==> src/rtl/vga_timing_controller.sv <==
// Raster timing generator for VGA 640x400@70Hz: horizontal/vertical counters,
// sync and display decodes, one-cycle-early pixel fetch, and a frame-aligned run/stop.
module vga_timing_controller #(
   parameter int unsigned H_ACTIVE  = 640,
   parameter int unsigned H_FP      = 16,
   parameter int unsigned H_SYNC    = 96,
   parameter int unsigned H_BP      = 48,
   parameter int unsigned V_ACTIVE  = 400,
   parameter int unsigned V_FP      = 12,
   parameter int unsigned V_SYNC    = 2,
   parameter int unsigned V_BP      = 35,
   parameter bit          HSYNC_POL = 1'b0,
   parameter bit          VSYNC_POL = 1'b1
) (
   input  logic       clk,
   input  logic       reset,
   input  logic       run,
   output logic [9:0] h_count,
   output logic [8:0] v_count,
   output logic       hsync,
   output logic       vsync,
   output logic       display_en,
   output logic       fetch_req,
   output logic       line_end,
   output logic       frame_start,
   output logic       busy
);

   localparam int unsigned HW      = 10;
   localparam int unsigned VW      = 9;
   localparam int unsigned H_TOTAL = H_ACTIVE + H_FP + H_SYNC + H_BP;
   localparam int unsigned V_TOTAL = V_ACTIVE + V_FP + V_SYNC + V_BP;

   localparam logic [HW-1:0] H_LAST     = HW'(H_TOTAL - 1);
   localparam logic [HW-1:0] H_VIS      = HW'(H_ACTIVE);
   localparam logic [HW-1:0] H_SYNC_BEG = HW'(H_ACTIVE + H_FP);
   localparam logic [HW-1:0] H_SYNC_END = HW'(H_ACTIVE + H_FP + H_SYNC - 1);
   localparam logic [VW-1:0] V_LAST     = VW'(V_TOTAL - 1);
   localparam logic [VW-1:0] V_VIS      = VW'(V_ACTIVE);
   localparam logic [VW-1:0] V_SYNC_BEG = VW'(V_ACTIVE + V_FP);
   localparam logic [VW-1:0] V_SYNC_END = VW'(V_ACTIVE + V_FP + V_SYNC - 1);

   typedef enum logic [1:0] {
      ST_IDLE = 2'd0,
      ST_RUN  = 2'd1,
      ST_STOP = 2'd2
   } state_e;

   state_e         state_q, state_d;
   logic [HW-1:0]  h_q, h_d, h_nxt;
   logic [VW-1:0]  v_q, v_d, v_nxt;
   logic           h_wrap, v_wrap;

   // Next-state and next-position; STOP only returns to IDLE on the last pixel of a frame.
   always_comb begin
      h_wrap  = (h_q == H_LAST);
      v_wrap  = (v_q == V_LAST);
      h_nxt   = h_wrap ? '0 : h_q + HW'(1);
      v_nxt   = v_q;
      if (h_wrap) begin
         v_nxt = v_wrap ? '0 : v_q + VW'(1);
      end
      state_d = state_q;
      h_d     = h_q;
      v_d     = v_q;
      case (state_q)
         ST_IDLE: begin
            if (run) state_d = ST_RUN;
         end
         ST_RUN: begin
            h_d = h_nxt;
            v_d = v_nxt;
            if (!run) state_d = ST_STOP;
         end
         ST_STOP: begin
            if (h_wrap && v_wrap && !run) begin
               state_d = ST_IDLE;
               h_d     = '0;
               v_d     = '0;
            end else begin
               h_d = h_nxt;
               v_d = v_nxt;
               if (run) state_d = ST_RUN;
            end
         end
         default: begin
            state_d = ST_IDLE;
            h_d     = '0;
            v_d     = '0;
         end
      endcase
   end

   always_ff @(posedge clk or posedge reset) begin
      if (reset) begin
         state_q <= ST_IDLE;
         h_q     <= '0;
         v_q     <= '0;
      end else begin
         state_q <= state_d;
         h_q     <= h_d;
         v_q     <= v_d;
      end
   end

   // Decodes track the registered counters in the same cycle and go inactive in IDLE.
   always_comb begin
      busy        = (state_q != ST_IDLE);
      h_count     = h_q;
      v_count     = v_q;
      hsync       = (busy && (h_q >= H_SYNC_BEG) && (h_q <= H_SYNC_END)) ? HSYNC_POL : ~HSYNC_POL;
      vsync       = (busy && (v_q >= V_SYNC_BEG) && (v_q <= V_SYNC_END)) ? VSYNC_POL : ~VSYNC_POL;
      display_en  = busy && (h_q < H_VIS) && (v_q < V_VIS);
      line_end    = busy && h_wrap;
      frame_start = busy && (h_q == '0) && (v_q == '0);
      // Fetch looks at where the raster will be after the coming edge.
      fetch_req   = !reset && (state_d != ST_IDLE) && (h_d < H_VIS) && (v_d < V_VIS);
   end

endmodule

==> config.mk <==
export PLATFORM = asap7
export DESIGN_NAME = vga_timing_controller
export DESIGN_NICKNAME = d
export VERILOG_FILES = /design/src/rtl/vga_timing_controller.sv
export SDC_FILE = /design/constraint.sdc
export NUM_CORES = 1
export LEC_CHECK = 0
export ABC_AREA = 1
export BUFFER_PORTS_ARGS = -buffer_cell BUFx2_ASAP7_75t_R
export CAP_MARGIN = 20
export CORE_UTILIZATION = 30
export CORNER = TC
export DETAILED_ROUTE_END_ITERATION = 10
export GPL_ROUTABILITY_DRIVEN = 0
export PLACE_DENSITY_LB_ADDON = 0.08
export SYNTH_ARGS = -nofsm -noshare
export SYNTH_HDL_FRONTEND = slang
export SYNTH_SLANG_ARGS = --single-unit
==> constraint.sdc <==
# times in ps, capacitances in fF
create_clock -name clk -period 270 [get_ports clk]
set_clock_uncertainty 20 [all_clocks]
set_input_delay 27 -clock clk [delete_from_list [all_inputs] [get_ports clk]]
set_output_delay 27 -clock clk [all_outputs]
set_load 2 [all_outputs]
# --- Word level (Yosys, flattened, before mapping) ---
# Cells that the tools add are included.
classes:
  n_reduce_logical: 21
  n_eq_ne: 4
  n_mux: 13
  add_sub_neg: 2
  magnitude_cmp: 8
op_table:
  columns: ["op", "count"]
  rows:
  - ["$pmux W10 S3", 1]
  - ["$mux W9", 3]
  - ["$pmux W9 S3", 1]
  - ["$lt A10 B10 Y1 const B", 2]
  - ["$mux W10", 2]
  - ["$lt A9 B9 Y1 const B", 2]
  - ["$logic_and A1 B1 Y1", 14]
  - ["$add A10 B1 Y10 const B", 1]
  - ["$eq A10 B10 Y1 const B", 1]
  - ["$ge A10 B10 Y1 const B", 1]
  - ["$le A10 B10 Y1 const B", 1]
  - ["$logic_not A10 Y1", 1]
  - ["$add A9 B1 Y9 const B", 1]
  - ["$eq A9 B9 Y1 const B", 1]
  - ["$ge A9 B9 Y1 const B", 1]
  - ["$le A9 B9 Y1 const B", 1]
  - ["$logic_not A9 Y1", 1]
  - ["$mux W2", 3]
  - ["$pmux W2 S3", 1]
  - ["$reduce_bool A2 Y1", 2]
  - ["$eq A2 B1 Y1 const B", 1]
  - ["$eq A2 B2 Y1 const B", 1]
  - ["$logic_not A1 Y1", 2]
  - ["$logic_not A2 Y1", 1]
  - ["$mux W1", 2]
word_totals:
  reg_bits: 21
  inputBits: 3
  elab_cells: 51
  out_inout_bits: 26

# --- Depth between registers and ports, before layout ---
# Gate-level depths: netlist (run 1).
logic_depth:
  depth_word: 9
  ltp_mapped: 10
  ltp_nobuf: 10

# --- Least setup slack after synthesis (run 1) ---
# OpenSTA, ideal clock, no wires.
synth_timing:
  path_kind: "reg2out"
  from: "register h_q[7] (netlist: h_count[7])"
  to: "output fetch_req"
  stages_incl_launch_ff: 9
  arrival_time_ps: 271.7
  required_ps: 223.0
  slack_ps: -48.7
  n_path_buf: 0
  cell_sequence: "DFFASRHQNx1 NAND2x1 NOR2x1 NAND3x1 NOR2x1 XOR2x2 AOI21x1 NAND2x1 AOI21x1"
synth_between:
  elab_chain_cells: 9
  word_cells_on_any_way: 18
  cone_classes: "add/sub: 1; order compare: 2; eq/ne: 1; mux: 8; reduce/logical: 6"
synth_rtl:
  columns: ["item", "line", "text"]
  rows:
  - ["start, declared", "50", "logic [HW-1:0] h_q, h_d, h_nxt;"]
  - ["start signal, assigned", "97", "h_q <= '0;"]
  - ["start signal, assigned", "101", "h_q <= h_d;"]
  - ["parallel branches: the longest is 8 deep, another holds $add A10 B1 Y10", null, null]
  - ["$logic_and A1 B1 Y1 *", "117", "fetch_req = !reset && (state_d != ST_IDLE) && (h_d < H_VIS) && (v_d < V_VIS);"]
  - ["end, declared", "23", "output logic fetch_req,"]
# Every way passes the cells marked *.

# --- Worst setup path after layout (run 1) ---
layout_timing:
  from: "register h_q[4] (netlist: h_count[4])"
  to: "output fetch_req"
layout_between:
  word_cells_on_any_way: 18
  cone_classes: "add/sub: 1; order compare: 2; eq/ne: 1; mux: 8; reduce/logical: 6"
layout_lines:
  columns: ["item", "line", "text"]
  rows:
  - ["parallel branches: the longest is 4 deep, another holds $add A10 B1 Y10", null, null]
  - ["$pmux W10 S3 *", "66", "case (state_q)"]
  - ["via h_d[9]", "50", null]
  - ["$lt A10 B10 Y1 *", "117", null]
  - ["$logic_and A1 B1 Y1 * (2 in a row)", "117", null]
# Mark *: on every way through the listed nets, which the timed path passes.

==> impl_metrics.sql, run 1 <==
INSERT INTO impl_metrics (metric_group, metric, value, unit) VALUES
('status', 'status', 'finished with violations', ''),
('status', 'failed_checks', 'negative setup slack', ''),
('timing', 'hold_violations', '0', ''),
('cells_and_area', 'area_growth_syn_to_layout', '55.2', '%'),
('grt', 'grt_start_max_net_pins', '22', ''),
('route', 'detail-route-antenna-nets', '0', ''),
('pwr', 'power.ir.vdd_worst', '0.00178', 'V'),
('critical_path', 'worst_path_largest_cell_delay', '81', 'ps'),
('critical_path', 'critPathArrivalTime', '334', 'ps'),
('min_path', 'hold_path.class', 'in -> async', ''),
('route', 'number_of_vias_per_cell_after_detailed_routing', '5.41', ''),
('timing', 'timing.final.max_slew_violations', '0', ''),
('place', 'dp.cells', '361', ''),
('route', 'drt-m2-wl', '245', 'um'),
('synth', 'netlist_area', '23.6', 'um2'),
('cells_and_area', 'final_layout_size_suffix_gt1_share', '49.1', '%'),
('clock_tree', 'tritoncts_clock_tree', 'done', ''),
('synth', 'post_synthesis_cell_type_count', '28', ''),
('timing', 'minimum_clock_period', '381', 'ps'),
('critical_path', 'critical_path.startpoint_type', 'flop', ''),
('grt', 'first_pass_grt_wire_length', '936', 'um'),
('critical_path', 'path_cells', 'INVx3 > NAND2x2 > NOR3x1 > AOI21x1 > AOI21x1 > NOR2x1 > OAI21x1 > NAND2x1 > AOI21x1 > BUFx2', ''),
('synth', 'synth-xor-area-share', '2.04', '%'),
('grt', 'total_grt_overflow', '0', ''),
('critical_path', 'crit_slowest_cell', 'DFFASRHQNx1_ASAP7_75t_R', ''),
('timing', 'timing.fmax', '2630', 'MHz'),
('floorplanning', 'placementRows', '32', ''),
('cells_and_area', 'stdcell_count', '382', ''),
('synth', 'yosys.area_share.simple', '36.6', '%'),
('route', 'via_count', '2066', ''),
('critical_path', 'crit_path_frequent_cell', 'AOI21x1_ASAP7_75t_R', ''),
('critical_path', 'cp_data_required_time', '223', 'ps'),
('synth', 'ys_ff_latch', '21', ''),
('cells_and_area', 'n_antenna_cell', '0', ''),
('floorplanning', 'die_area', '118', 'um2'),
('floorplanning', 'die_h', '10.9', 'um'),
('route', 'drc', '0', ''),
('timing', 'setup_viol', '17', ''),
('cells_and_area', 'postLayoutCoreUtil', '48.1', '%'),
('timing', 'grt_setup_unrepaired', 'yes', ''),
('timing', 'fin_ws', '-111', 'ps'),
('clock_tree', 'clkSlewWorstSetupHoldPaths', '38', 'ps'),
('synth', 'synth_area_per_cell', '0.125', 'um2'),
('timing', 'worst_hold_slack', '2.09', 'ps'),
('cells_and_area', 'stdcell_area', '36.6', 'um2'),
('critical_path', 'critical_path_endpoint_category', 'output pin', ''),
('clock_tree', 'cts_root_buf', 'BUFx2_ASAP7_75t_R', ''),
('critical_path', 'worst_path_maximum_fanout', '5', ''),
('timing', 'worstMarginPinSlew', '194', 'ps'),
('route', 'dr_wl_m3', '288', 'um'),
('run', 'max_cap_violations', '0', ''),
('critical_path', 'cell_type_group_with_the_largest_total_delay_on_the_critical_path', 'compound AO/OA/AOI/OAI gates', ''),
('route', 'drt_iter0_drc', '46', ''),
('clock_tree', 'tritoncts.num_buffers', '3', ''),
('route', 'dr.pass1.iters', '3', ''),
('cells_and_area', 'nNetsFinal', '322', ''),
('synth', 'synth_compound_area_share', '18.9', '%'),
('route', 'dr_wl_m4', '26', 'um'),
('synth', 'post_synth_inst_count', '189', ''),
('timing', 'period_share', '141', '%'),
('place', 'dpl.hpwl', '479', 'um'),
('grt', 'grt.total_usage', '6.14', '%'),
('clock_tree', 'max-clock-path-buffers', '2', ''),
('route', 'wl_per_cell', '1.50', 'um'),
('pwr', 'total_leakage_power', '37.4', 'nW'),
('critical_path', 'path_buf_inv', '2', ''),
('clock_tree', 'worstSkewPairLatency', '49', 'ps'),
('synth', 'largest_family_of_logic_cells_by_synthesized_area', 'simple AND/OR/NAND/NOR gates', ''),
('critical_path', 'timing_worst_setup_path_type', 'reg -> out', ''),
('clock_tree', 'htree_levels', '1', ''),
('synth', 'synthesis.yosys.warnings', '1', ''),
('route', 'finalWirelength', '574', 'um'),
('synth', 'seq_area_frac_synth', '33.8', '%'),
('floorplanning', 'initial_core_util', '31.0', '%'),
('floorplanning', 'die_width', '10.9', 'um'),
('place', 'post_dp_cell_area', '34.0', 'um2'),
('pwr', 'cellPowerDensity', '5880', 'nW/um2'),
('synth', 'adder_and_majority_cell_fraction_of_the_synthesized_area', '0', '%'),
('clock_tree', 'clock_sink_count', '21', ''),
('floorplanning', 'placeableCoreArea', '76.0', 'um2'),
('grt', 'number_of_global_route_vias_before_repair', '2033', ''),
('place', 'placement.io_buffers', '28', ''),
('floorplanning', 'boundaryPins', '29', ''),
('timing', 'timing.slew.headroom', '39.5', '%');
==> logic make-up after synthesis <==
group                     after synthesis
DFF                                    21
and+or+nand+nor                        83
AOI/OAI and AO/OA                      39
other                                   1
xor gates and xnor gates                3
buffers and inverters                  42
==> cells in the mapped netlist <==
cell type / count / area [um2]
AO32x1_ASAP7_75t_R: 2 / 0.233
OA211x2_ASAP7_75t_R: 4 / 0.467
NOR2x2_ASAP7_75t_R: 7 / 1.02
AND2x2_ASAP7_75t_R: 11 / 0.962
NOR3x1_ASAP7_75t_R: 2 / 0.321
AOI21x1_ASAP7_75t_R: 12 / 1.40
INVx3_ASAP7_75t_R: 1 / 0.0729
OR2x2_ASAP7_75t_R: 2 / 0.175
DFFASRHQNx1_ASAP7_75t_R: 21 / 7.96
AO21x1_ASAP7_75t_R: 7 / 0.612
BUFx2_ASAP7_75t_R: 2 / 0.146
TIEHIx1_ASAP7_75t_R: 1 / 0.0437
NAND2x1_ASAP7_75t_R: 17 / 1.49
OR3x1_ASAP7_75t_R: 2 / 0.175
AND5x1_ASAP7_75t_R: 3 / 0.350
OAI21x1_ASAP7_75t_R: 11 / 1.28
AOI221x1_ASAP7_75t_R: 1 / 0.204
OA21x2_ASAP7_75t_R: 1 / 0.102
INVx4_ASAP7_75t_R: 1 / 0.0875
AND3x1_ASAP7_75t_R: 7 / 0.612
BUFx3_ASAP7_75t_R: 1 / 0.0875
XOR2x2_ASAP7_75t_R: 3 / 0.481
AOI22x1_ASAP7_75t_R: 1 / 0.146
NOR2x1_ASAP7_75t_R: 18 / 1.57
NAND3x1_ASAP7_75t_R: 6 / 0.962
NAND2x2_ASAP7_75t_R: 4 / 0.583
AND4x1_ASAP7_75t_R: 4 / 0.408
INVx1_ASAP7_75t_R: 37 / 1.62
==> state kept, by name (all words and copies together), names as in the netlist <==
signal,count
h_count,10
v_count,9
state_q,2
==> final cells by class <==
type / instances / area, um2
clock buffer: 4 / 0.292
fill: 482 / 39.5
inverter: 39 / 1.91
multi-input combinational: 125 / 14.0
sequential: 21 / 7.96
tap: 64 / 1.87
tie: 21 / 0.919
timing repair buffer: 108 / 9.67
==> report_power, final <==
group	internal [mW]	leakage [nW]	switching (mW)	total, mW
Clock	0.0152	0.273	0.0298	0.0449
Combinational	0.0494	34.0	0.0491	0.0986
Sequential	0.0652	3.09	0.00660	0.0718
Total	0.130	37.4	0.0855	0.215
==> cell usage in the layout, fill, tap and decap left out, drive strengths merged <==
master and instances:
AND2 11, AND3 7, AND4 4, AND5 3
AO21 7, AO32 2, AOI21 12, AOI22 1
AOI221 1, BUF 112, DFFASRHQN 21, INV 39
NAND2 21, NAND3 6, NOR2 25, NOR3 2
OA21 1, OA211 4, OAI21 11, OR2 2
OR3 2, TIEHI 21, XOR2 3
==> timing repair <==
action,CTS,global route
pin swaps,14,12
setup endpoints to repair,18,21
hold endpoints to repair,2,0
setup buffers,15,9
hold buffers,3,0
gates cloned,0,0
gates resized for setup,25,4
==> final timing paths <==
path                            startpoint          to  slack [ps]  depth (start not counted)
worst min-delay path                 reset  v_count[7]           2                          2
worst max-delay path            h_count[4]   fetch_req        -111                         10
worst min register to register  h_count[3]  h_count[3]          54                          2
min in group clk                       run  state_q[1]          10                          5
max in group asynchronous            reset  h_count[4]         192                          2
worst max register to register  h_count[0]  v_count[3]         -23                          9
==> through the flow <==
step                      setup WS [ps]  total power [mW]  setup TNS [ps]
after detailed placement          -48.9             0.164            -144
after CTS                          -112             0.216            -546
after floorplan                   -36.2             0.128           -55.4
after global routing               -123             0.224            -713
after global placement            -48.3             0.164            -142
final                              -111             0.215            -540
==> layer usage <==
metal | track usage, % | part of all wire [%]
M7 | 0 | 0
M6 | 0 | 0
M5 | 1.63 | 2.3
M4 | 1.27 | 4.5
M3 | 13.0 | 50
M2 | 13.7 | 43
Power figures use the tool's default switching activity.
==> run 2: changes to the inputs <==
Settings changed: SKIP_LAST_GASP set to 1.
==> run 2 against run 1 <==
Compared with the run above:
- the run still ends with negative setup slack unresolved
- die area unchanged
- via count decreased by 0.77%
- combinational power decreased by 1%
- sequential power about the same
- count of clock-buffer cells in the layout unchanged
- sequential share of layout area increased by 0.070 points
- worst setup slack improved by 1.3 ps
==> impl_metrics.sql, run 2 (synthesis gave the netlist of run 1 again) <==
INSERT INTO impl_metrics (metric_group, metric, value, unit) VALUES
('floorplanning', 'die_width', '10.9', 'um'),
('floorplanning', 'placeableCoreArea', '76.0', 'um2'),
('clock_tree', 'clock_sink_count', '21', ''),
('critical_path', 'rrSetupSlack', '-22', 'ps'),
('floorplanning', 'die_area', '118', 'um2'),
('pwr', 'internal_power', '0.129', 'mW'),
('pwr', 'switching_power_of_the_nets', '0.0851', 'mW'),
('timing', 'worstMarginPinSlew', '196', 'ps'),
('critical_path', 'critical_path_endpoint_category', 'output pin', ''),
('grt', 'grt_start_max_net_pins', '22', ''),
('critical_path', 'worstReg2RegEnd', 'v_count[0]', ''),
('cells_and_area', 'final_layout_size_suffix_gt1_share', '49.1', '%'),
('timing', 'hold_violations', '0', ''),
('floorplanning', 'boundaryPins', '29', ''),
('route', 'wl_per_cell', '1.50', 'um'),
('cells_and_area', 'layout.cells.most_common_list', 'BUFx3_ASAP7_75t_R (76), INVx1_ASAP7_75t_R (31), BUFx2_ASAP7_75t_R (29), DFFASRHQNx1_ASAP7_75t_R (21), TIEHIx1_ASAP7_75t_R (21)', ''),
('clock_tree', 'tritoncts.num_buffers', '3', ''),
('grt', 'first_pass_grt_wire_length', '931', 'um'),
('pwr', 'total_leakage_power', '37.1', 'nW'),
('critical_path', 'critical_path_depth', '10', ''),
('timing', 'period_share', '140', '%'),
('clock_tree', 'htree_levels', '1', ''),
('critical_path', 'path_cells', 'INVx3 > NAND2x2 > NOR3x1 > AOI21x1 > AOI21x1 > NOR2x1 > OAI21x1 > NAND2x1 > AOI21x1 > BUFx2', ''),
('route', 'finalWirelength', '573', 'um'),
('place', 'dpl.hpwl', '479', 'um'),
('cells_and_area', 'stdcell_area', '36.5', 'um2'),
('critical_path', 'timing_worst_setup_path_type', 'reg -> out', ''),
('place', 'post_dp_cell_area', '34.0', 'um2'),
('grt', 'total_grt_overflow', '0', ''),
('clock_tree', 'cts_root_buf', 'BUFx2_ASAP7_75t_R', ''),
('place', 'placement.io_buffers', '28', ''),
('critical_path', 'cell_type_group_with_the_largest_total_delay_on_the_critical_path', 'compound AO/OA/AOI/OAI gates', ''),
('cells_and_area', 'n_antenna_cell', '0', ''),
('route', 'number_of_vias_per_cell_after_detailed_routing', '5.37', ''),
('critical_path', 'critPathArrivalTime', '332', 'ps'),
('pwr', 'power_frac_comb', '45.5', '%'),
('critical_path', 'critical_path.startpoint_type', 'flop', ''),
('timing', 'fin_ws', '-109', 'ps'),
('min_path', 'hold_path.class', 'in -> async', ''),
('cells_and_area', 'max_ffs_per_register', '10', ''),
('critical_path', 'crit_slowest_cell', 'DFFASRHQNx1_ASAP7_75t_R', ''),
('critical_path', 'r2r.worst_path.cells', '9', ''),
('critical_path', 'cp_data_required_time', '223', 'ps'),
('route', 'via_count', '2050', ''),
('critical_path', 'worst_path_largest_cell_delay', '81', 'ps'),
('pwr', 'power.ir.vdd_worst', '0.00177', 'V'),
('clock_tree', 'tritoncts_clock_tree', 'done', ''),
('cells_and_area', 'nNetsFinal', '322', ''),
('pwr', 'switching_share', '39.7', '%'),
('timing', 'minimum_clock_period', '379', 'ps'),
('floorplanning', 'die_h', '10.9', 'um'),
('timing', 'timing.slew.headroom', '38.7', '%'),
('clock_tree', 'max-clock-path-buffers', '2', ''),
('route', 'detail-route-antenna-nets', '0', ''),
('route', 'drt_iter0_drc', '40', ''),
('cells_and_area', 'area_growth_syn_to_layout', '54.7', '%'),
('pwr', 'power.clock.fraction', '20.9', '%'),
('cells_and_area', 'layout.cells.most_common', 'BUFx3_ASAP7_75t_R', ''),
('route', 'dr.pass1.iters', '3', ''),
('critical_path', 'path_buf_inv', '2', ''),
('run', 'max_cap_violations', '0', ''),
('critical_path', 'worst_path_maximum_fanout', '5', ''),
('grt', 'grt.total_usage', '6.10', '%'),
('floorplanning', 'initial_core_util', '31.0', '%'),
('cells_and_area', 'postLayoutCoreUtil', '48.0', '%'),
('critical_path', 'rr_startpoint', 'h_count[4]', ''),
('floorplanning', 'placementRows', '32', ''),
('grt', 'number_of_global_route_vias_before_repair', '2021', ''),
('pwr', 'cellPowerDensity', '5870', 'nW/um2'),
('clock_tree', 'clkSlewWorstSetupHoldPaths', '38', 'ps'),
('route', 'drc', '0', ''),
('critical_path', 'crit_path_frequent_cell', 'AOI21x1_ASAP7_75t_R', ''),
('timing', 'timing.fmax', '2640', 'MHz'),
('timing', 'timing.final.max_slew_violations', '0', ''),
('status', 'failed_checks', 'negative setup slack', ''),
('clock_tree', 'worstSkewPairLatency', '48', 'ps'),
('status', 'status', 'finished with violations', ''),
('timing', 'grt_setup_unrepaired', 'yes', ''),
('timing', 'setup_viol', '17', ''),
('pwr', 'power_frac_seq', '33.5', '%');
## run 2: cell count changes in the layout (fill, tap and decap cells not counted)
cell,before,now
INVx5_ASAP7_75t_R,1,0
INVx3_ASAP7_75t_R,1,2
BUFx4f_ASAP7_75t_R,0,1
BUFx6f_ASAP7_75t_R,7,5
BUFx3_ASAP7_75t_R,75,76
## run 2: through the flow
step / hold WS (ps) / cells / worst slack (ps) / total power, mW / TNS, ps
2_1_floorplan: 4.09 / 209 / -36.2 / 0.128 / -55.4
5_1_grt: 10.4 / 382 / -123 / 0.222 / -717
3_5_place_dp: 24.4 / 361 / -48.9 / 0.164 / -144
6_report: 3.45 / 382 / -109 / 0.214 / -540
3_3_place_gp: 24.0 / 361 / -48.3 / 0.164 / -142
4_1_cts: 4.50 / 379 / -112 / 0.215 / -566
## run 2: cell type report
| class | count | area (um2) |
|---|---|---|
| Tap cell | 64 | 1.87 |
| Clock buffer | 4 | 0.292 |
| Sequential cell | 21 | 7.96 |
| Timing Repair Buffer | 108 | 9.58 |
| Inverter | 39 | 1.88 |
| Fill cell | 480 | 39.6 |
| Tie cell | 21 | 0.919 |
| Multi-Input combinational cell | 125 | 14.0 |
## run 2: how the worst max path moves through the flow
| stage | from | endpoint |
|---|---|---|
| 3_3_place_gp | h_count[0] | fetch_req |
| 2_1_floorplan | h_count[0] | fetch_req |
| 5_1_grt | h_count[4] | fetch_req |
| 6_report | h_count[4] | fetch_req |
| 3_5_place_dp | h_count[4] | fetch_req |
| 4_1_cts | h_count[4] | fetch_req |
## run 2: what timing repair did
item	CTS	global route
hold buffers	3	0
gates resized for setup	15	8
pin swaps	13	13
endpoints found under the hold margin	2	0
setup buffers	15	9
setup endpoints to repair	18	21
## run 2: power by group through the flow
stage / Sequential, mW / Combinational (mW) / Clock [mW]
floorplan: 0.0763 / 0.0520 / 0
global placement: 0.0745 / 0.0894 / 0
detailed placement: 0.0748 / 0.0894 / 0
CTS: 0.0722 / 0.0968 / 0.0460
global route: 0.0724 / 0.102 / 0.0479
finish: 0.0718 / 0.0975 / 0.0448
## run 2: layer usage
layer | vias to the layer above | track usage (%) | routed length [um]
M6 | 0 | 0 | 0
M1 | 843 | - | -
M2 | 1116 | 14.0 | 244
M5 | 0 | 1.49 | 13
M4 | 20 | 1.14 | 25
M7 | - | 0 | 0
M3 | 71 | 12.8 | 290
## run 2: worst register-to-register path, stage delays in order, from the launching register on
cell,delay (ps)
DFFASRHQNx1_ASAP7_75t_R,81
INVx3_ASAP7_75t_R,16
NAND2x2_ASAP7_75t_R,17
NOR2x2_ASAP7_75t_R,21
NAND3x2_ASAP7_75t_R,27
OR2x2_ASAP7_75t_R,27
OAI21x1_ASAP7_75t_R,13
BUFx3_ASAP7_75t_R,26
INVx2_ASAP7_75t_R,9
OA211x2_ASAP7_75t_R,24
==> run 3: changes to the inputs <==
Settings changed: CORE_UTILIZATION 30 to 52.
==> run 3 against run 2 <==
Compared with the run above:
- routed wire length shrank 4.7%
- the run still ends with negative setup slack unresolved
- sequential share of layout area up 0.75 points
- critical endpoint unchanged
- highest routed layer unchanged
- critical path depth increased by 1
==> impl_metrics.sql, run 3 (synthesis gave the netlist of run 1 again) <==
INSERT INTO impl_metrics (metric_group, metric, value, unit) VALUES
('status', 'failed_checks', 'negative setup slack', ''),
('cells_and_area', 'final_layout_size_suffix_gt1_share', '47.1', '%'),
('critical_path', 'rr_startpoint', 'h_count[6]', ''),
('critical_path', 'timing.critical_path.from', 'h_count[6]', ''),
('critical_path', 'path_cells', 'BUFx3 > OR3x1 > NOR2x2 > NAND2x2 > INVx2 > AOI21x1 > NOR2x1 > OAI21x1 > NAND2x1 > AOI21x1 > BUFx3', ''),
('pwr', 'total_leakage_power', '35.3', 'nW'),
('critical_path', 'worst_path_maximum_fanout', '4', ''),
('pwr', 'cellPowerDensity', '6030', 'nW/um2'),
('cells_and_area', 'layout.cells.most_common_list', 'BUFx3_ASAP7_75t_R (67), INVx1_ASAP7_75t_R (33), BUFx2_ASAP7_75t_R (30), DFFASRHQNx1_ASAP7_75t_R (21), TIEHIx1_ASAP7_75t_R (21)', ''),
('min_path', 'hold_path.class', 'in -> async', ''),
('critical_path', 'path_buf_inv', '3', ''),
('cells_and_area', 'layout.cells.most_common', 'BUFx3_ASAP7_75t_R', ''),
('route', 'finalWirelength', '546', 'um'),
('place', 'post_dp_cell_area', '33.1', 'um2'),
('floorplanning', 'placementRows', '24', ''),
('cells_and_area', 'area_growth_syn_to_layout', '49.6', '%'),
('clock_tree', 'clock_sink_count', '21', ''),
('cells_and_area', 'postLayoutCoreUtil', '81.3', '%'),
('clock_tree', 'worstSkewPairLatency', '48', 'ps'),
('critical_path', 'worstReg2RegEnd', 'v_count[0]', ''),
('timing', 'timing.slew.headroom', '42.7', '%'),
('floorplanning', 'die_area', '76.3', 'um2'),
('timing', 'hold_violations', '0', ''),
('critical_path', 'critical_path.startpoint_type', 'flop', ''),
('critical_path', 'cell_type_group_with_the_largest_total_delay_on_the_critical_path', 'simple AND/OR/NAND/NOR gates', ''),
('critical_path', 'timing_worst_setup_path_type', 'reg -> out', ''),
('clock_tree', 'tritoncts.num_buffers', '3', ''),
('place', 'placement.io_buffers', '28', ''),
('cells_and_area', 'nNetsFinal', '314', ''),
('timing', 'timing.fmax', '2660', 'MHz'),
('floorplanning', 'die_h', '8.73', 'um'),
('run', 'max_cap_violations', '0', ''),
('route', 'dr.pass1.iters', '3', ''),
('route', 'via_count', '2128', ''),
('critical_path', 'r2r.worst_path.cells', '8', ''),
('grt', 'grt_start_max_net_pins', '22', ''),
('floorplanning', 'placeableCoreArea', '43.4', 'um2'),
('status', 'status', 'finished with violations', ''),
('grt', 'grt.total_usage', '8.90', '%'),
('critical_path', 'crit_slowest_cell', 'DFFASRHQNx1_ASAP7_75t_R', ''),
('place', 'dpl.hpwl', '454', 'um'),
('grt', 'first_pass_grt_wire_length', '869', 'um'),
('timing', 'timing.final.max_slew_violations', '0', ''),
('route', 'detail-route-antenna-nets', '0', ''),
('critical_path', 'worst_path_largest_cell_delay', '76', 'ps'),
('critical_path', 'critical_path_endpoint_category', 'output pin', ''),
('clock_tree', 'tritoncts_clock_tree', 'done', ''),
('floorplanning', 'die_width', '8.73', 'um'),
('grt', 'total_grt_overflow', '0', ''),
('route', 'wl_per_cell', '1.53', 'um'),
('cells_and_area', 'n_antenna_cell', '0', ''),
('cells_and_area', 'stdcell_area', '35.3', 'um2'),
('critical_path', 'rrSetupSlack', '-23', 'ps'),
('timing', 'minimum_clock_period', '376', 'ps'),
('cells_and_area', 'max_ffs_per_register', '10', ''),
('floorplanning', 'boundaryPins', '29', ''),
('timing', 'fin_ws', '-106', 'ps'),
('clock_tree', 'max-clock-path-buffers', '2', ''),
('critical_path', 'critPathArrivalTime', '329', 'ps'),
('timing', 'setup_viol', '16', ''),
('route', 'drt_iter0_drc', '26', ''),
('route', 'number_of_vias_per_cell_after_detailed_routing', '5.94', ''),
('timing', 'grt_setup_unrepaired', 'yes', ''),
('clock_tree', 'htree_levels', '1', ''),
('timing', 'worstMarginPinSlew', '183', 'ps'),
('critical_path', 'cp_data_required_time', '223', 'ps'),
('clock_tree', 'clkSlewWorstSetupHoldPaths', '37', 'ps'),
('timing', 'period_share', '139', '%'),
('grt', 'number_of_global_route_vias_before_repair', '1963', ''),
('clock_tree', 'cts_root_buf', 'BUFx2_ASAP7_75t_R', ''),
('route', 'drc', '0', ''),
('floorplanning', 'initial_core_util', '54.3', '%'),
('pwr', 'power.ir.vdd_worst', '0.00178', 'V');
run 3: worst max path at each step:
stage / end / slack [ps] / cells past startpoint
final: fetch_req / -106 / 11
after global routing: fetch_req / -117 / 11
after CTS: fetch_req / -105 / 11
after detailed placement: fetch_req / -52 / 11
after global placement: fetch_req / -45 / 9
after floorplan: fetch_req / -36 / 10
run 3: routing by layer:
layer / global-route usage [%] / wire, um / share of wire [%]
M7: 0 / 0 / 0
M6: 0 / 0 / 0
M5: 3.25 / 20 / 3.7
M4: 1.77 / 38 / 7.0
M3: 19.7 / 294 / 54
M2: 18.2 / 194 / 36
run 3: area by class of cell:
| type | instances | area (um2) |
|---|---|---|
| clock buffer | 4 | 0.292 |
| fill | 208 | 8.12 |
| inverter | 39 | 1.85 |
| multi-input combinational | 125 | 14.0 |
| sequential | 21 | 7.96 |
| tap | 48 | 1.40 |
| tie | 21 | 0.919 |
| timing repair buffer | 100 | 8.86 |
run 3: repair_timing:
action,4_1_cts,5_1_grt
hold buffers,3,0
endpoints found under the setup margin,15,20
setup buffers,8,9
cloned,0,0
gates resized for setup,12,5
pin swaps,14,12
hold endpoints to repair,2,0
run 3: worst register-to-register path, delay by kind of cell, from the launching register on:
family                 cells  stage delay [ps]
AO/OA/AOI/OAI              2               38
buffers and inverters      2               34
flip-flops                 1               76
AND/OR/NAND/NOR            4              113
run 3: power by group:
| group | leakage, nW | internal, mW | total (mW) | switching, mW |
|---|---|---|---|---|
| clock | 0.273 | 0.0152 | 0.0435 | 0.0284 |
| combinational | 31.9 | 0.0477 | 0.0974 | 0.0497 |
| sequential | 3.09 | 0.0652 | 0.0716 | 0.00636 |
| total | 35.3 | 0.128 | 0.213 | 0.0844 |
run 3: per-stage QoR:
step / hold WS, ps / instances / TNS (ps) / total power, mW / setup WS [ps]
floorplan: 4.09 / 209 / -55.4 / 0.128 / -36.2
global placement: 24.2 / 340 / -101 / 0.161 / -44.7
detailed placement: 24.5 / 340 / -137 / 0.163 / -51.7
CTS: 2.46 / 353 / -518 / 0.210 / -105
global route: 3.61 / 358 / -636 / 0.219 / -117
finish: 2.18 / 358 / -510 / 0.213 / -106
